Note: the PDK is modified. The flow below ran on IHP SG13G2 with a modified .lib file, in which the cells' delays, pin capacitances and power were randomly rescaled. The results are therefore not those of the original IHP SG13G2. The other PDK files (.lef, .gds, wire RC) are unchanged.

==> src/rtl/bus_slot_scheduler.sv <==
// Shared-bus slot scheduler: a fixed 16-cycle frame carved into Pi (c0-3), video (c4-7)
// and CPU (c8-15) slots, with a pending/done handshake that grants the Pi one frame at a time.
module bus_slot_scheduler #(
    parameter bit VIDEO_EN = 1'b1
) (
    input  logic       clk16,
    input  logic       res_b,
    input  logic       pi_pending,
    input  logic       pi_rw_b,
    input  logic [7:0] bus_data_i,
    output logic       pi_done,
    output logic [7:0] pi_rd_data,
    output logic       pi_select,
    output logic       pi_read,
    output logic       pi_write,
    output logic       video_select,
    output logic       video_ram_strobe,
    output logic       video_rom_strobe,
    output logic       cpu_select,
    output logic       io_select,
    output logic       phi2,
    output logic       clk8,
    output logic [3:0] slot
);

    typedef enum logic [1:0] {
        IDLE   = 2'd0,
        ACCESS = 2'd1,
        DONE   = 2'd2
    } pi_state_t;

    pi_state_t  state, state_next;
    logic [3:0] c, c_next;
    logic       pend_s1, pend_s2;
    logic       pi_rw_q, rw_next;
    logic [7:0] rd_next;

    // Decoded outputs are computed from the next-cycle counter/state so that the
    // registered outputs line up exactly with the registered c and FSM state.
    logic pi_sel_n, pi_rd_n, pi_wr_n, vid_n, vram_n, vrom_n;
    logic cpu_n, io_n, phi2_n, clk8_n, done_n;

    always_comb begin
        c_next     = c + 4'd1;
        state_next = state;
        rw_next    = pi_rw_q;
        rd_next    = pi_rd_data;
        case (state)
            IDLE: begin
                if (c == 4'd15 && pend_s2) begin
                    state_next = ACCESS;
                    rw_next    = pi_rw_b;
                end
            end
            ACCESS: begin
                if (c == 4'd3) begin
                    state_next = DONE;
                    if (pi_rw_q) rd_next = bus_data_i;
                end
            end
            DONE: begin
                if (!pend_s2) state_next = IDLE;
            end
            default: state_next = IDLE;
        endcase
    end

    always_comb begin
        pi_sel_n = (state_next == ACCESS) && (c_next[3:2] == 2'b00);
        pi_rd_n  = pi_sel_n && rw_next && (c_next == 4'd1 || c_next == 4'd2);
        pi_wr_n  = pi_sel_n && !rw_next && (c_next == 4'd1 || c_next == 4'd2);
        vid_n    = VIDEO_EN && (c_next[3:2] == 2'b01);
        vram_n   = vid_n && !c_next[1];
        vrom_n   = vid_n && c_next[1];
        cpu_n    = c_next[3];
        io_n     = c_next[3] && (c_next != 4'd8);
        phi2_n   = (c_next[3:2] == 2'b11);
        clk8_n   = c_next[0];
        done_n   = (state_next == DONE);
    end

    always_ff @(posedge clk16 or negedge res_b) begin
        if (!res_b) begin
            c                <= 4'd0;
            state            <= IDLE;
            pend_s1          <= 1'b0;
            pend_s2          <= 1'b0;
            pi_rw_q          <= 1'b0;
            pi_rd_data       <= 8'h00;
            pi_done          <= 1'b0;
            pi_select        <= 1'b0;
            pi_read          <= 1'b0;
            pi_write         <= 1'b0;
            video_select     <= 1'b0;
            video_ram_strobe <= 1'b0;
            video_rom_strobe <= 1'b0;
            cpu_select       <= 1'b0;
            io_select        <= 1'b0;
            phi2             <= 1'b0;
            clk8             <= 1'b0;
        end else begin
            c                <= c_next;
            state            <= state_next;
            pend_s1          <= pi_pending;
            pend_s2          <= pend_s1;
            pi_rw_q          <= rw_next;
            pi_rd_data       <= rd_next;
            pi_done          <= done_n;
            pi_select        <= pi_sel_n;
            pi_read          <= pi_rd_n;
            pi_write         <= pi_wr_n;
            video_select     <= vid_n;
            video_ram_strobe <= vram_n;
            video_rom_strobe <= vrom_n;
            cpu_select       <= cpu_n;
            io_select        <= io_n;
            phi2             <= phi2_n;
            clk8             <= clk8_n;
        end
    end

    assign slot = c;

endmodule
==> config.mk <==
export PLATFORM = ihp-sg13g2
export DESIGN_NAME = bus_slot_scheduler
export DESIGN_NICKNAME = d
export VERILOG_FILES = /design/src/rtl/bus_slot_scheduler.sv
export SDC_FILE = /design/constraint.sdc
export NUM_CORES = 1
export LEC_CHECK = 0
export ABC_CLOCK_PERIOD_IN_PS = 1000
export BUFFER_PORTS_ARGS = -buffer_cell sg13g2_buf_2
export CAP_MARGIN = 20
export CORE_MARGIN = 24
export CORE_UTILIZATION = 40
export CTS_CLUSTER_SIZE = 4
export DETAILED_ROUTE_END_ITERATION = 12
export HOLD_SLACK_MARGIN = 0.12
export LIB_FILES = /design/modified/sg13g2_stdcell_typ_1p20V_25C.lib
export PLACE_DENSITY = 0.67
export SLEW_MARGIN = 20
export SYNTH_ARGS = -nofsm -noshare
export SYNTH_HDL_FRONTEND = slang
export SYNTH_SLANG_ARGS = --single-unit
==> constraint.sdc <==
create_clock -name clk16 -period 1 [get_ports clk16]
set_input_delay 0.1 -clock clk16 [delete_from_list [all_inputs] [get_ports clk16]]
set_output_delay 0.1 -clock clk16 [all_outputs]
set_load 0.03 [all_outputs]
==> ihp-sg13g2_excerpts/config.mk <==
# Some lines of ihp-sg13g2/config.mk
# The design's config.mk overrides what is set with ?=.
export DONT_USE_CELLS += \
sg13g2_lgcp_1 \
sg13g2_sighold \
sg13g2_slgcp_1 \
sg13g2_dfrbp_2
export CORE_MARGIN ?= 17.5
export PLACE_DENSITY ?= 0.65
export MIN_ROUTING_LAYER    ?= Metal2
export MAX_ROUTING_LAYER    ?= Metal5
==> ihp-sg13g2_excerpts/tech.lef <==
# Some lines of ihp-sg13g2/lef/sg13g2_tech.lef
LAYER Metal2
  TYPE ROUTING ;
  DIRECTION VERTICAL ;
  PITCH 0.48 ;
  WIDTH 0.20 ;
END Metal2
LAYER Metal3
  TYPE ROUTING ;
  DIRECTION HORIZONTAL ;
  PITCH 0.42 ;
  WIDTH 0.20 ;
END Metal3
LAYER Metal4
  TYPE ROUTING ;
  DIRECTION VERTICAL ;
  PITCH 0.48 ;
  WIDTH 0.20 ;
END Metal4
LAYER Metal5
  TYPE ROUTING ;
  DIRECTION HORIZONTAL ;
  PITCH 0.42 ;
  WIDTH 0.20 ;
END Metal5
# Some lines of ihp-sg13g2/lef/sg13g2_stdcell.lef
SITE CoreSite
  CLASS CORE ;
  SIZE 0.48 BY 3.78 ;
END CoreSite
==> ihp-sg13g2_excerpts/setRC.tcl <==
# Some lines of ihp-sg13g2/setRC.tcl
# kohm/um and pF/um, for estimates until the routed wires are extracted.
set_layer_rc -layer Metal2 -resistance 2.53519E-03 -capacitance 1.69121E-04
set_layer_rc -layer Metal3 -resistance 1.54329E-03 -capacitance 1.82832E-04
set_layer_rc -layer Metal4 -resistance 6.31424E-04 -capacitance 1.66454E-04
set_layer_rc -layer Metal5 -resistance 6.84051E-04 -capacitance 8.57431E-05
set_wire_rc -signal -resistance 2.07259E-03 -capacitance 1.73072E-04
set_wire_rc -clock -resistance 2.48603E-03 -capacitance 1.44812E-04
==> ihp-sg13g2_excerpts/modified/cells.lib <==
/* modified .lib (not the original values) */
/* An excerpt, not the whole library; the values are the modified ones that the flow read. Cells:
   for some kinds of gate, the type with the most instances after synthesis of the first run. It
   also covers part of the worst setup path after synthesis of the first run. Delay tables are given
   for some arcs of that path, cut to the rows and columns near its slews and loads. Where several
   tables fit an arc's edges, the slowest sets its delay; tables that set no delay on this path are
   left out. The other tables are samples, cut to their first index points. Everything else is left
   out. */
/* /design/modified/sg13g2_stdcell_typ_1p20V_25C.lib (modified) */
library (sg13g2_stdcell_typ_1p20V_25C) {
  delay_model : table_lookup;
  capacitive_load_unit (1,pf);
  leakage_power_unit : "1pW";
  time_unit : "1ns";
  voltage_unit : "1V";
  nom_voltage : 1.2;
  power_lut_template (POWER_7x7ds1) {
    variable_1 : input_transition_time;
    variable_2 : total_output_net_capacitance;
  }
  lu_table_template (TIMING_DELAY_7x7ds1) {
    variable_1 : input_net_transition;
    variable_2 : total_output_net_capacitance;
  }
  power_lut_template (passive_POWER_7x1ds1) {
    variable_1 : input_transition_time;
  }
  cell (sg13g2_a21oi_1) {
    area : 9.072;
    cell_leakage_power : 135.083;
    pin (Y) {
      direction : "output";
      function : "!((A1*A2)+B1)";
      timing () {
        related_pin : "A1";
        timing_sense : negative_unate;
        timing_type : combinational;
        cell_rise (TIMING_DELAY_7x7ds1) {
          index_1 ("0.0186, 0.0966");
          index_2 ("0.001, 0.0234");
          values ( \
            "0.0351826, 0.134027", \
            "0.0544859, 0.158371" \
          );
        }
      }
    }
    pin (A1) {
      direction : "input";
      capacitance : 0.00301392;
    }
    pin (A2) {
      direction : "input";
      capacitance : 0.00304949;
    }
    pin (B1) {
      direction : "input";
      capacitance : 0.00287829;
    }
  }
  cell (sg13g2_and2_1) {
    area : 9.072;
    cell_leakage_power : 191.278;
    pin (X) {
      direction : "output";
      function : "(A*B)";
      timing () {
        related_pin : "A";
        timing_sense : positive_unate;
        timing_type : combinational;
        cell_rise (TIMING_DELAY_7x7ds1) {
          index_1 ("0.0186, 0.0966, 0.174");
          index_2 ("0.001, 0.0234, 0.039");
          values ( \
            "0.0609937, 0.124275, 0.164482", \
            "0.0906082, 0.154785, 0.194922", \
            "0.110042, 0.174979, 0.215324" \
          );
        }
      }
    }
    pin (A) {
      direction : "input";
      capacitance : 0.00236458;
    }
    pin (B) {
      direction : "input";
      capacitance : 0.00235859;
    }
  }
  cell (sg13g2_buf_1) {
    area : 7.2576;
    cell_leakage_power : 123.555;
    pin (X) {
      direction : "output";
      function : "A";
      timing () {
        related_pin : "A";
        timing_sense : positive_unate;
        timing_type : combinational;
        cell_rise (TIMING_DELAY_7x7ds1) {
          index_1 ("0.0186, 0.0966, 0.174");
          index_2 ("0.001, 0.0234, 0.039");
          values ( \
            "0.0501979, 0.116468, 0.16048", \
            "0.083804, 0.15072, 0.194804", \
            "0.104826, 0.172487, 0.216486" \
          );
        }
      }
    }
    pin (A) {
      direction : "input";
      capacitance : 0.00255763;
    }
  }
  cell (sg13g2_dfrbpq_1) {
    area : 48.9888;
    cell_leakage_power : 556.462;
    pin (Q) {
      direction : "output";
      function : "IQ";
      timing () {
        related_pin : "CLK";
        timing_sense : non_unate;
        timing_type : rising_edge;
        cell_fall (TIMING_DELAY_7x7ds1) {
          index_1 ("0.0186, 0.0966");
          index_2 ("0.039, 0.0648");
          values ( \
            "0.233982, 0.288825", \
            "0.270339, 0.325153" \
          );
        }
      }
    }
    pin (CLK) {
      direction : "input";
      capacitance : 0.00227114;
      internal_power () {
        rise_power (passive_POWER_7x1ds1) {
          index_1 ("0.0186, 0.0966, 0.174");
          values ( \
            "0.0195528, 0.0188691, 0.0189158" \
          );
        }
      }
    }
    pin (D) {
      direction : "input";
      capacitance : 0.00116409;
    }
    pin (RESET_B) {
      direction : "input";
      capacitance : 0.00417106;
    }
    ff (IQ,IQN) {
      clear : "RESET_B'";
      clocked_on : "CLK";
      next_state : "D";
    }
  }
  cell (sg13g2_inv_1) {
    area : 5.4432;
    cell_leakage_power : 79.384;
    pin (Y) {
      direction : "output";
      function : "!(A)";
      timing () {
        related_pin : "A";
        timing_sense : negative_unate;
        timing_type : combinational;
        cell_rise (TIMING_DELAY_7x7ds1) {
          index_1 ("0.0186, 0.0966");
          index_2 ("0.001, 0.0234, 0.039");
          values ( \
            "0.0168631, 0.0696155, 0.105072", \
            "0.0326634, 0.104451, 0.14132" \
          );
        }
      }
    }
    pin (A) {
      direction : "input";
      capacitance : 0.00272408;
    }
  }
  cell (sg13g2_mux2_1) {
    area : 18.144;
    cell_leakage_power : 379.362;
    pin (X) {
      direction : "output";
      function : "(!S*A0)+(S*A1)";
      timing () {
        related_pin : "S";
        timing_sense : negative_unate;
        timing_type : combinational;
        when : "(A0 * !A1)";
        cell_fall (TIMING_DELAY_7x7ds1) {
          index_1 ("0.174, 0.3294");
          index_2 ("0.001, 0.0234");
          values ( \
            "0.117892, 0.158083", \
            "0.136507, 0.176755" \
          );
        }
      }
      internal_power () {
        related_pin : "S";
        rise_power (POWER_7x7ds1) {
          index_1 ("0.0186, 0.0966, 0.174");
          index_2 ("0.001, 0.0234, 0.039");
          values ( \
            "0.00925831, 0.00964652, 0.00967457", \
            "0.00916514, 0.00953366, 0.00959323", \
            "0.00913331, 0.00942962, 0.00949246" \
          );
        }
      }
    }
    pin (A0) {
      direction : "input";
      capacitance : 0.0025303;
    }
    pin (A1) {
      direction : "input";
      capacitance : 0.002625;
    }
    pin (S) {
      direction : "input";
      capacitance : 0.00459578;
    }
  }
  cell (sg13g2_nand2b_2) {
    area : 14.5152;
    pin (Y) {
      direction : "output";
      function : "!(!A_N*B)";
      timing () {
        related_pin : "A_N";
        timing_sense : positive_unate;
        timing_type : combinational;
        cell_fall (TIMING_DELAY_7x7ds1) {
          index_1 ("0.174, 0.3294");
          index_2 ("0.001, 0.0468, 0.078");
          values ( \
            "0.129229, 0.221037, 0.279198", \
            "0.162873, 0.25684, 0.315063" \
          );
        }
      }
    }
    pin (A_N) {
      direction : "input";
      capacitance : 0.00173775;
    }
    pin (B) {
      direction : "input";
      capacitance : 0.00443637;
    }
  }
  cell (sg13g2_nand3b_1) {
    area : 12.7008;
    cell_leakage_power : 219.274;
    pin (Y) {
      direction : "output";
      function : "!(!A_N*B*C)";
      internal_power () {
        related_pin : "C";
        rise_power (POWER_7x7ds1) {
          index_1 ("0.0186, 0.0966");
          index_2 ("0.001, 0.0234, 0.039");
          values ( \
            "0.00328497, 0.00330783, 0.00325996", \
            "0.00301036, 0.00316834, 0.00314538" \
          );
        }
      }
    }
    pin (A_N) {
      direction : "input";
      capacitance : 0.00175582;
    }
    pin (B) {
      direction : "input";
      capacitance : 0.00234874;
    }
    pin (C) {
      direction : "input";
      capacitance : 0.00236197;
    }
  }
  cell (sg13g2_nor2b_1) {
    area : 9.072;
    cell_leakage_power : 157.612;
    pin (Y) {
      direction : "output";
      function : "!(A+!B_N)";
    }
    pin (A) {
      direction : "input";
      capacitance : 0.00286501;
    }
    pin (B_N) {
      direction : "input";
      capacitance : 0.00222061;
    }
  }
  cell (sg13g2_nor4_2) {
    area : 21.7728;
    pin (Y) {
      direction : "output";
      function : "!(A+B+C+D)";
      timing () {
        related_pin : "C";
        timing_sense : negative_unate;
        timing_type : combinational;
        cell_rise (TIMING_DELAY_7x7ds1) {
          index_1 ("0.0186, 0.0966, 0.174");
          index_2 ("0.001, 0.0468, 0.078");
          values ( \
            "0.0585533, 0.234564, 0.352607", \
            "0.0737056, 0.251283, 0.369683", \
            "0.0838912, 0.266827, 0.38538" \
          );
        }
      }
    }
    pin (A) {
      direction : "input";
      capacitance : 0.0056437;
    }
    pin (B) {
      direction : "input";
      capacitance : 0.00560282;
    }
    pin (C) {
      direction : "input";
      capacitance : 0.00555862;
    }
    pin (D) {
      direction : "input";
      capacitance : 0.00542329;
    }
  }
  cell (sg13g2_o21ai_1) {
    area : 9.072;
    cell_leakage_power : 143.103;
    pin (Y) {
      direction : "output";
      function : "!((A1+A2)*B1)";
      timing () {
        related_pin : "A1";
        timing_sense : negative_unate;
        timing_type : combinational;
        cell_rise (TIMING_DELAY_7x7ds1) {
          index_1 ("0.0186, 0.0966");
          index_2 ("0.001, 0.0234");
          values ( \
            "0.0695152, 0.232572", \
            "0.0991622, 0.266273" \
          );
        }
      }
    }
    pin (A1) {
      direction : "input";
      capacitance : 0.0034727;
    }
    pin (A2) {
      direction : "input";
      capacitance : 0.00344082;
    }
    pin (B1) {
      direction : "input";
      capacitance : 0.00330592;
    }
  }
  cell (sg13g2_or3_2) {
    area : 14.5152;
    cell_leakage_power : 136.308;
    pin (X) {
      direction : "output";
      function : "(A+B+C)";
      timing () {
        related_pin : "A";
        timing_sense : positive_unate;
        timing_type : combinational;
        cell_rise (TIMING_DELAY_7x7ds1) {
          index_1 ("0.0186, 0.0966, 0.174");
          index_2 ("0.001, 0.0468");
          values ( \
            "0.0677665, 0.134795", \
            "0.107603, 0.175274", \
            "0.136144, 0.205661" \
          );
        }
      }
    }
    pin (A) {
      direction : "input";
      capacitance : 0.00217198;
    }
    pin (B) {
      direction : "input";
      capacitance : 0.00211809;
    }
    pin (C) {
      direction : "input";
      capacitance : 0.00201324;
    }
  }
  cell (sg13g2_xnor2_1) {
    area : 14.5152;
    cell_leakage_power : 233.72;
    pin (Y) {
      direction : "output";
      function : "!(A^B)";
      timing () {
        related_pin : "A";
        timing_sense : non_unate;
        timing_type : combinational;
        cell_rise (TIMING_DELAY_7x7ds1) {
          index_1 ("0.0186, 0.0966, 0.174");
          index_2 ("0.001, 0.0234");
          values ( \
            "0.0359014, 0.123034", \
            "0.0540789, 0.144265", \
            "0.0653712, 0.162602" \
          );
        }
      }
    }
    pin (A) {
      direction : "input";
      capacitance : 0.00573423;
    }
    pin (B) {
      direction : "input";
      capacitance : 0.00519008;
    }
  }
}
(results with the modified .lib)
Use of the excerpt's cells after synthesis of the first run --
Cells by type:
- dfrbpq_1 | number 25, area 1224.7 um^2
- mux2_1 | number 9, area 163.3 um^2
- o21ai_1 | number 4, area 36.3 um^2
- inv_1 | number 4, area 21.8 um^2
- nand3b_1 | number 3, area 38.1 um^2
- a21oi_1 | number 3, area 27.2 um^2
- xnor2_1 | number 2, area 29.0 um^2
- and2_1 | number 2, area 18.1 um^2
- nor2b_1 | number 2, area 18.1 um^2
- buf_1 | number 2, area 14.5 um^2
- nor4_2 | number 1, area 21.8 um^2
- nand2b_2 | number 1, area 14.5 um^2
- or3_2 | number 1, area 14.5 um^2
- types not in the excerpt (8) | number 12, area 119.8 um^2
- total | number 71, area 1761.8 um^2

Slew, load and delay along the worst setup path after synthesis of the first run --
Ideal clock, no wire load.
Start of the path: path type reg2reg, clock arrival at the launching flip-flop 0.0000 ns
Arc by arc:
- dfrbpq_1 | arc CLK to Q, edge in and out rise to fall, input slew 0.0000 ns, fanout 11, load 0.0588 pF, arc delay 0.2674 ns
- nand2b_2 | arc A_N to Y, edge in and out fall to fall, input slew 0.1768 ns, fanout 3, load 0.0092 pF, arc delay 0.1463 ns
- nor4_2 | arc C to Y, edge in and out fall to rise, input slew 0.0438 ns, fanout 8, load 0.0371 pF, arc delay 0.2026 ns
- mux2_1 | arc S to X, edge in and out rise to fall, input slew 0.2348 ns, fanout 1, load 0.0012 pF, arc delay 0.1255 ns
At the end point: arrival 0.7417 ns, data required time 0.8871 ns, path slack 0.1454 ns

(results with the modified .lib)
==> flow_metrics.env, run 1 <==
export IMPL_yosysUniqueCellTypes=21
export IMPL_layout_setup_ws_ns=0.157
export IMPL_postSynthRegisterBits=25
export IMPL_clock_skew_ns=0.00369
export IMPL_yosys_area_top_type="dfrbpq_1"
export IMPL_wire_per_inst_um=26.5
export IMPL_port_buffers=34
export IMPL_p_int_mw=2.65
export IMPL_sw_frac_of_total_pct=9.07
export IMPL_grt_pass1_wl_um=5210
export IMPL_worstReg2RegStart="slot[0]$_DFF_PN0_"
export IMPL_largest_register_ffs=8
export IMPL_endpoint_kind="output port"
export IMPL_grt_max_degree=9
export IMPL_cts_tree="done"
export IMPL_post_place_ws_ns=0.171
export IMPL_syn_area_um2=1760
export IMPL_cp_startpoint="slot[3]$_DFF_PN0_"
export IMPL_crit_buf_inv=2
export IMPL_crit_arrival_ns=0.74
export IMPL_worstHoldStart="pend_s1$_DFF_PN0_"
export IMPL_maxSlewViolCount=0
export IMPL_synth_main_ff_cell="dfrbpq_1"
export IMPL_start_util_pct=44.0
export IMPL_cp_slowest_stage_delay_ns=0.22
export IMPL_root_buffer="buf_2"
export IMPL_start_kind="flip-flop"
export IMPL_synth_top_area_share_pct=69.5
export IMPL_seqPwrFrac_pct=84.4
export IMPL_ioPinCount=35
export IMPL_die_w_um=114
export IMPL_place_gp_congestion=0.513
export IMPL_tightestPinTransition_ns=0.292
export IMPL_fin_setup_tns_ns=0
export IMPL_clkSlewWorstSetupHoldPaths_ns=0.06
export IMPL_cts_buffers=5
export IMPL_outcome="finished, final reports clean"
export IMPL_fp_coreArea_um2=4010
export IMPL_p_comb_share_pct=4.8
export IMPL_die_area_um2=13100
export IMPL_ys_seq_area_share_pct=69.5
export IMPL_grt_pass1_vias=795
export IMPL_max_flop_register="pi_rd_data"
export IMPL_p_clk_share_pct=10.8
export IMPL_ir_worst_vdd_v=0.00922
export IMPL_grtUsageTotal_pct=3.89
export IMPL_cp_cell_sequence="buf_1 > buf_2"
export IMPL_fmax_mhz=1190
export IMPL_finalNetCount=141
export IMPL_synth_common_cells="25 x dfrbpq_1, 9 x mux2_1, 4 x inv_1, 4 x o21ai_1"
export IMPL_drc=0
export IMPL_clk_latency_ns=0.20
export IMPL_cts_path_max_buffers=2
export IMPL_drive_above_1_share_pct=33.1
export IMPL_nWellTaps=0
export IMPL_cts_htree_levels=2
export IMPL_placed_area_um2=2110
export IMPL_routed_wl_um=3440
export IMPL_grt_overflow=0
export IMPL_die_y_um=114
export IMPL_drt_first_iter_violations=38
export IMPL_synthTopCellsByArea="dfrbpq_1 70%, mux2_1 9.3%, nand3b_1 2.2%, o21ai_1 2.1%, xnor2_1 1.6%"
export IMPL_relSlewSlack_pct=88.3
export IMPL_ant_nets=0
export IMPL_period_minus_slack_ns=0.843
export IMPL_diodes=0
export IMPL_post_dp_hpwl_um=2610
export IMPL_avgSynthCellArea_um2=24.8
export IMPL_first_pass_iters=3
export IMPL_powerDensity_nw_per_um2=1230
export IMPL_p_switching_uw=264
export IMPL_grt_antenna_before_repair=0
export IMPL_critPathKind="reg -> out"
export IMPL_rsz0062_at_grt="no"
export IMPL_critical_path_slowest_cell="dfrbpq_1"
export IMPL_worst_ep_required_time_ns=0.90
export IMPL_syn_inst=71
export IMPL_finalHoldViolations=0
export IMPL_crit_family="buffers and inverters"
export IMPL_area_delta_synth_final_pct=34.0
export IMPL_synth_most_common_cell="dfrbpq_1"
export IMPL_finalSetupViolations=0
export IMPL_cap_violations=0
export IMPL_via_count=699
export IMPL_hold_class="reg -> reg"
export IMPL_critPathMaxFanout=7
export IMPL_drv_fanout=0
export IMPL_clock_sinks=25
export IMPL_syn_nets=83
export IMPL_postCtsSetupRepairBufs=0
export IMPL_rows=16
export IMPL_synth_warnings=1
export IMPL_postLayoutCellArea_um2=2360
export IMPL_viasPerCell=5.38
export IMPL_p_leak_nw=115
export IMPL_fin_crit_sh_pct=84.3
[power by group through the flow]
stage | Clock, mW | Sequential, mW | Combinational [mW]
after CTS | 0.329 | 2.45 | 0.142
after global routing | 0.372 | 2.45 | 0.149
final | 0.316 | 2.46 | 0.139
after global placement | 0 | 2.50 | 0.112
after detailed placement | 0 | 2.50 | 0.115
after floorplan | 0 | 2.53 | 0.0247
[cell type report]
type	instances	area, µm²
Fill cell	205	1650
Clock buffer	8	67.1
Timing Repair Buffer	53	546
Inverter	4	21.8
Sequential cell	25	1220
Multi-Input combinational cell	40	501
[layout by cell type, fill, tap and decap left out]
cell / synthesis / layout
buf_1: 2 / 11
nand2b_1: 1 / 1
mux2_1: 9 / 9
inv_1: 4 / 4
nand3b_1: 3 / 3
o21ai_1: 4 / 4
buf_2: 0 / 39
or3_2: 1 / 1
nor2b_1: 2 / 2
nand3_1: 2 / 2
nor2_1: 2 / 2
and4_1: 1 / 1
nor3_1: 2 / 2
and4_2: 1 / 1
dfrbpq_1: 25 / 25
xnor2_1: 2 / 2
a21oi_1: 3 / 3
and2_1: 2 / 2
dlygate4sd3_1: 0 / 11
xor2_1: 1 / 1
nand2_1: 2 / 2
nand2b_2: 1 / 1
nor4_2: 1 / 1
[timing repair]
action,CTS,global route
resized for setup,0,0
hold endpoints to repair,13,0
hold buffers,11,0
[worst reg2reg max path, stage by stage (launching register included)]
cell	delay, ns
dfrbpq_1	0.21
buf_1	0.16
and4_2	0.20
nand3b_1	0.09
mux2_1	0.09
[path summary, 6_finish.rpt]
path,end,slack (ns),cells after the start
setup / recovery,slot[3],0.16,2
hold / removal,pend_s2$_DFF_PN0_,0.19,0
setup reg to reg,pi_rw_q$_DFF_PN0_,0.16,4
hold reg to reg,pend_s2$_DFF_PN0_,0.19,0
max in group asynchronous,pi_rd_data[2]$_DFFE_PN0P_,0.27,3
min in group asynchronous,phi2$_DFF_PN0_,0.47,2
[per-stage QoR]
stage	power, mW	cells	util (%)	hold WS, ns
2_1_floorplan	2.55	71	-	0.131
3_3_place_gp	2.61	111	52.8	0.176
3_5_place_dp	2.61	111	52.8	0.178
4_1_cts	2.92	130	58.9	0.197
5_1_grt	2.97	130	58.9	0.203
6_report	2.91	130	58.9	0.194
[routing by layer]
layer	wire [µm]	global-route usage [%]	vias up
Metal5	0	0	-
Metal4	2	0	0
Metal3	1650	6.58	2
Metal2	1790	9.27	317
Metal1	-	-	380
[cells by family after synthesis]
group / synth area share, %
buffers and inverters: 2.06
xor gates and xnor gates: 2.47
and+or+nand+nor: 13.1
DFF: 69.5
muxes: 9.27
AOI/OAI and AO/OA: 3.60
(Power assumes the default switching activity.)
==> run 2: changes to the inputs <==
--- a/config.mk
+++ b/config.mk
@@ -5,7 +5,8 @@
 export SDC_FILE = /design/constraint.sdc
 export NUM_CORES = 1
 export LEC_CHECK = 0
-export ABC_CLOCK_PERIOD_IN_PS = 1000
+export ABC_AREA = 1
+export ABC_CLOCK_PERIOD_IN_PS = 800
 export BUFFER_PORTS_ARGS = -buffer_cell sg13g2_buf_2
 export CAP_MARGIN = 20
 export CORE_MARGIN = 24
==> constraint.sdc (replaced) <==
create_clock -name clk16 -period 0.8 [get_ports clk16]
set_input_delay 0.08 -clock clk16 [delete_from_list [all_inputs] [get_ports clk16]]
set_output_delay 0.08 -clock clk16 [all_outputs]
set_load 0.03 [all_outputs]
(results with the modified .lib)
==> run 2 against run 1 <==
Net effect: sequential share of layout area up 0.19 points; design area up 0.23%; area after synthesis down 1.4%; non-clock buffer count unchanged; sequential cell count unchanged; clock power up 29%; global-route usage about the same; core utilization up 0.57 points; combinational power up 29%; cell count up 5.4%; critical path depth unchanged; first-iteration DRC count up 24%; critical endpoint is now clk8; largest cell class unchanged; largest power group unchanged.
==> flow_metrics.env, run 2 <==
export IMPL_grtUsageTotal_pct=3.86
export IMPL_drv_fanout=0
export IMPL_fp_coreArea_um2=3980
export IMPL_tightestPinTransition_ns=0.184
export IMPL_fmax_mhz=1330
export IMPL_postLayoutCellArea_um2=2370
export IMPL_cap_violations=0
export IMPL_ir_worst_vdd_v=0.00585
export IMPL_synthTopCellsByArea="dfrbpq_1 71%, mux2_1 8.4%, nor2_1 5.0%, nor3_1 3.1%, inv_1 2.5%"
export IMPL_via_count=711
export IMPL_clock_sinks=25
export IMPL_ys_seq_area_share_pct=70.5
export IMPL_yosysUniqueCellTypes=18
export IMPL_period_minus_slack_ns=0.753
export IMPL_clock_skew_ns=0.0120
export IMPL_yosys_area_top_type="dfrbpq_1"
export IMPL_start_kind="flip-flop"
export IMPL_cts_tree="done"
export IMPL_metal2_length_um=1660
export IMPL_placed_area_um2=2060
export IMPL_holdPathEnd="pend_s2$_DFF_PN0_"
export IMPL_start_util_pct=43.7
export IMPL_ant_nets=0
export IMPL_synth_warnings=1
export IMPL_port_buffers=34
export IMPL_rr_worst_depth=6
export IMPL_cts_htree_levels=2
export IMPL_finalHoldViolations=0
export IMPL_outcome="finished, final reports clean"
export IMPL_synth_main_ff_cell="dfrbpq_1"
export IMPL_grt_pass1_vias=787
export IMPL_powerDensity_nw_per_um2=1550
export IMPL_maxSlewViolCount=0
export IMPL_routed_wl_um=3470
export IMPL_syn_nets=90
export IMPL_viasPerCell=5.19
export IMPL_cts_path_max_buffers=2
export IMPL_finalSetupViolations=0
export IMPL_critPathMaxFanout=4
export IMPL_worstHoldStart="pend_s1$_DFF_PN0_"
export IMPL_post_dp_hpwl_um=2540
export IMPL_wire_per_inst_um=25.3
export IMPL_clkSlewWorstSetupHoldPaths_ns=0.07
export IMPL_grt_antenna_before_repair=0
export IMPL_drive_above_1_share_pct=40.1
export IMPL_fin_setup_tns_ns=0
export IMPL_syn_area_um2=1740
export IMPL_avgSynthCellArea_um2=22.3
export IMPL_worst_ep_required_time_ns=0.72
export IMPL_max_flop_register="pi_rd_data"
export IMPL_diodes=0
export IMPL_final_cell_mix="41 x buf_2, 21 x dfrbpq_1, 12 x nor2_1"
export IMPL_nWellTaps=0
export IMPL_grt_max_degree=9
export IMPL_grt_pass1_wl_um=5270
export IMPL_reg2reg_slack_ns=0.06
export IMPL_critPathKind="reg -> out"
export IMPL_relSlewSlack_pct=92.7
export IMPL_drt_first_iter_violations=47
export IMPL_hold_class="reg -> reg"
export IMPL_metal3_length_um=1760
export IMPL_die_w_um=114
export IMPL_grt_overflow=0
export IMPL_place_gp_congestion=0.519
export IMPL_synth_most_common_cell="dfrbpq_1"
export IMPL_cts_buffers=5
export IMPL_timing_rr_end="pi_rd_data[3]$_DFFE_PN0P_"
export IMPL_finalNetCount=148
export IMPL_die_area_um2=13000
export IMPL_layout_commonest_cell="buf_2"
export IMPL_worstReg2RegStart="slot[1]$_DFF_PN0_"
export IMPL_area_delta_synth_final_pct=36.3
export IMPL_endpoint_kind="output port"
export IMPL_largest_register_ffs=8
export IMPL_root_buffer="buf_2"
export IMPL_fin_crit_sh_pct=94.2
export IMPL_clk_latency_ns=0.20
export IMPL_postSynthRegisterBits=25
export IMPL_whs_path_depth=0
export IMPL_synth_top_area_share_pct=70.5
export IMPL_crit_arrival_ns=0.67
export IMPL_syn_inst=78
export IMPL_wl_metal4_um=53
export IMPL_drc=0
export IMPL_p_leak_nw=114
export IMPL_synth_common_cells="25 x dfrbpq_1, 12 x nor2_1, 8 x inv_1, 8 x mux2_1, 6 x nor3_1"
export IMPL_ioPinCount=35
export IMPL_die_y_um=114
export IMPL_first_pass_iters=4
export IMPL_rows=16
run 2: changes by cell type in the layout (fill, tap and decap cells not counted), moves of 4 or more:
| cell | previous run | this run |
|---|---|---|
| inv_1 | 4 | 8 |
| dfrbpq_2 | 0 | 4 |
| dfrbpq_1 | 25 | 21 |
| nor2_1 | 2 | 12 |
| nor3_1 | 2 | 6 |
run 2: cell families after synthesis:
family	Yosys count	share of synthesized area, %
AOI/OAI and AO/OA	2	1.04
xor gates and xnor gates	1	0.836
buffers and inverters	13	4.60
DFF	25	70.5
muxes	8	8.36
and+or+nand+nor	29	14.6
run 2: final cells by class:
class,instances,area (µm²)
clock buffer,8,67.1
fill,206,1610
inverter,11,65.3
multi-input combinational,40,435
sequential,25,1230
timing repair buffer,53,566
run 2: worst max-delay path by stage:
stage / start / endpoint / slack (ns) / cells past startpoint
6_report: slot[0]$_DFF_PN0_ / clk8 / 0.05 / 2
5_1_grt: slot[0]$_DFF_PN0_ / clk8 / -0.008 / 2
4_1_cts: slot[3]$_DFF_PN0_ / cpu_select / 0.01 / 2
3_5_place_dp: slot[1]$_DFF_PN0_ / pi_rd_data[3]$_DFFE_PN0P_ / 0.02 / 5
3_3_place_gp: slot[0]$_DFF_PN0_ / pi_rd_data[4]$_DFFE_PN0P_ / 0.06 / 5
2_1_floorplan: slot[3]$_DFF_PN0_ / pi_rd_data[0]$_DFFE_PN0P_ / 0.04 / 6
run 2: metal layers:
metal   GRT usage, %  vias to the layer above  share of wire (%)
Metal1             -                      381                  -
Metal2          8.72                      321                 48
Metal3          6.89                        9                 51
Metal4             0                        0                1.5
Metal5             0                        -                  0
run 2: through the flow:
stage / utilization (%) / hold slack (ns) / total power, mW / instances / setup WS (ns)
after global routing: 59.5 / 0.206 / 3.71 / 137 / -0.00838
after floorplan: - / 0.111 / 3.19 / 78 / 0.0432
after CTS: 58.7 / 0.198 / 3.66 / 134 / 0.0126
after detailed placement: 51.9 / 0.170 / 3.27 / 114 / 0.0210
after global placement: 51.9 / 0.171 / 3.27 / 114 / 0.0568
final: 59.5 / 0.196 / 3.66 / 137 / 0.0466
run 2: power by group:
part | switching (mW) | internal, mW
Sequential | 0.0138 | 3.05
Clock | 0.244 | 0.165
Combinational | 0.0892 | 0.0906
Total | 0.347 | 3.31
run 2: what timing repair did:
action | 4_1_cts | 5_1_grt
pin swaps | 1 | 0
setup endpoints to repair | 4 | 13
hold buffers | 11 | 0
resized for setup | 0 | 4
endpoints found under the hold margin | 17 | 0
setup buffers | 1 | 3
run 2: critical path: stages, from the launching register on:
cell	delay [ns]
dfrbpq_2	0.21
buf_1	0.12
buf_2	0.14
==> run 3: changes to the inputs <==
--- a/config.mk
+++ b/config.mk
@@ -10,12 +10,12 @@
 export BUFFER_PORTS_ARGS = -buffer_cell sg13g2_buf_2
 export CAP_MARGIN = 20
 export CORE_MARGIN = 24
-export CORE_UTILIZATION = 40
+export CORE_UTILIZATION = 45
 export CTS_CLUSTER_SIZE = 4
 export DETAILED_ROUTE_END_ITERATION = 12
 export HOLD_SLACK_MARGIN = 0.12
 export LIB_FILES = /design/modified/sg13g2_stdcell_typ_1p20V_25C.lib
-export PLACE_DENSITY = 0.67
+export PLACE_DENSITY = 0.74
 export SLEW_MARGIN = 20
 export SYNTH_ARGS = -nofsm -noshare
 export SYNTH_HDL_FRONTEND = slang
(results with the modified .lib)
==> run 3 against run 2 <==
Net effect: maximum frequency increased by 1.1%; critical endpoint is now pi_rd_data[4]$_DFFE_PN0P_; global-route usage decreased by 0.10 points; clock skew decreased by 0.0035 ns; design area increased by 0.38%; sequential share of layout area decreased by 0.28 points; die area decreased by 6.5%; cell count increased by 1.5%; sequential cell count unchanged; clock power decreased by 5%; via count decreased by 0.14%; largest power group unchanged; core utilization increased by 8.2 points.
==> flow_metrics.env, run 3 (synthesized netlist as in run 2, its figures left out) <==
export IMPL_largest_register_ffs=8
export IMPL_die_w_um=110
export IMPL_first_pass_iters=4
export IMPL_clock_skew_ns=0.00847
export IMPL_cts_htree_levels=2
export IMPL_cp_cell_sequence="nand2_2 > nor2_2 > inv_2 > nor3_2 > buf_8 > mux2_1"
export IMPL_wire_per_inst_um=23.3
export IMPL_post_dp_hpwl_um=2480
export IMPL_ir_worst_vdd_v=0.00618
export IMPL_dp_cells=114
export IMPL_via_count=710
export IMPL_port_buffers=34
export IMPL_p_leak_nw=85.2
export IMPL_worst_ep_required_time_ns=0.90
export IMPL_rows=15
export IMPL_crit_arrival_ns=0.84
export IMPL_grt_overflow=0
export IMPL_fin_hold_ws_ns=0.197
export IMPL_fin_cells=139
export IMPL_finalSetupViolations=0
export IMPL_routed_wl_um=3240
export IMPL_viasPerCell=5.11
export IMPL_clk_latency_ns=0.20
export IMPL_finalNetCount=150
export IMPL_cp_slowest_stage_delay_ns=0.21
export IMPL_fin_setup_tns_ns=0
export IMPL_maxSlewViolCount=0
export IMPL_fill_cells=176
export IMPL_fin_crit_sh_pct=93.1
export IMPL_diodes=0
export IMPL_drt_first_iter_violations=73
export IMPL_cap_violations=0
export IMPL_post_place_ws_ns=0.0286
export IMPL_final_core_util_pct=67.6
export IMPL_design_power_total_mw=3.64
export IMPL_outcome="finished, final reports clean"
export IMPL_fmax_mhz=1340
export IMPL_finalHoldViolations=0
export IMPL_hold_class="reg -> reg"
export IMPL_drive_above_1_share_pct=38.1
export IMPL_ioPinCount=35
export IMPL_p_int_mw=3.31
export IMPL_die_y_um=110
export IMPL_placed_area_um2=2060
export IMPL_p_comb_share_pct=4.8
export IMPL_critPathKind="reg -> reg"
export IMPL_start_kind="flip-flop"
export IMPL_grt_pass1_vias=759
export IMPL_clkSlewWorstSetupHoldPaths_ns=0.07
export IMPL_grt_pass1_wl_um=4890
export IMPL_start_util_pct=49.5
export IMPL_seqPwrFrac_pct=84.4
export IMPL_max_flop_register="pi_rd_data"
export IMPL_final_cell_mix="41 x buf_2, 22 x dfrbpq_1, 12 x nor2_1"
export IMPL_grt_antenna_before_repair=0
export IMPL_tightestPinTransition_ns=0.187
export IMPL_endpoint_kind="flip-flop"
export IMPL_drc=0
export IMPL_p_clk_share_pct=10.7
export IMPL_multi_input_area_um2=432
export IMPL_layout_commonest_cell="buf_2"
export IMPL_crit_buf_inv=2
export IMPL_die_area_um2=12100
export IMPL_p_switching_uw=326
export IMPL_grtUsageTotal_pct=3.75
export IMPL_area_delta_synth_final_pct=36.8
export IMPL_sw_frac_of_total_pct=8.96
export IMPL_relSlewSlack_pct=92.5
export IMPL_root_buffer="buf_2"
export IMPL_grt_max_degree=9
export IMPL_nWellTaps=0
export IMPL_cts_buffers=5
export IMPL_ant_nets=0
export IMPL_layout_setup_ws_ns=0.0549
export IMPL_drv_fanout=0
export IMPL_critical_path_slowest_cell="dfrbpq_2"
export IMPL_place_gp_congestion=0.519
export IMPL_clock_sinks=25
export IMPL_cts_tree="done"
export IMPL_fp_coreArea_um2=3510
export IMPL_powerDensity_nw_per_um2=1530
export IMPL_cts_path_max_buffers=2
export IMPL_crit_family="flip-flops"
export IMPL_layout_area_seq_um2=1230
export IMPL_critPathMaxFanout=8
export IMPL_postLayoutCellArea_um2=2380
export IMPL_period_minus_slack_ns=0.745
-- run 3: final cells by class --
type                    instances  area share, %
clock buffers                   8           2.83
inverters                      11           2.75
multi-input cells              40           18.2
repair buffers                 55           24.4
flip-flops and latches         25           51.8
-- run 3: final timing paths --
check / to / depth (start not counted) / from / slack (ns)
setup / recovery: pi_rd_data[4]$_DFFE_PN0P_ / 6 / slot[0]$_DFF_PN0_ / 0.05
hold / removal: pend_s2$_DFF_PN0_ / 0 / pend_s1$_DFF_PN0_ / 0.20
setup reg to reg: pi_rd_data[4]$_DFFE_PN0P_ / 6 / slot[0]$_DFF_PN0_ / 0.05
hold reg to reg: pend_s2$_DFF_PN0_ / 0 / pend_s1$_DFF_PN0_ / 0.20
max in group asynchronous: pi_rd_data[0]$_DFFE_PN0P_ / 3 / res_b / 0.09
min in group asynchronous: pend_s1$_DFF_PN0_ / 2 / res_b / 0.45
-- run 3: timing repair --
action	in CTS	in global routing
setup buffers	0	6
endpoints found under the hold margin	16	0
hold buffers	11	0
endpoints found under the setup margin	0	12
gates resized for setup	0	1
-- run 3: worst reg2reg max path: stages (launching register included) --
cell	delay, ns
dfrbpq_2	0.21
nand2_2	0.07
nor2_2	0.05
inv_2	0.03
nor3_2	0.08
buf_8	0.10
mux2_1	0.10
-- run 3: routing by layer --
| metal | routed length, µm | global-route usage [%] |
|---|---|---|
| Metal2 | 1940 | 10.4 |
| Metal3 | 1200 | 5.23 |
| Metal4 | 100 | 0 |
| Metal5 | 0 | 0 |
-- run 3: power groups by stage --
stage	Clock (mW)	Sequential, mW	Combinational (mW)
floorplan	0	3.16	0.0317
global placement	0	3.12	0.144
detailed placement	0	3.12	0.146
CTS	0.401	3.07	0.179
global route	0.450	3.07	0.191
finish	0.390	3.07	0.176
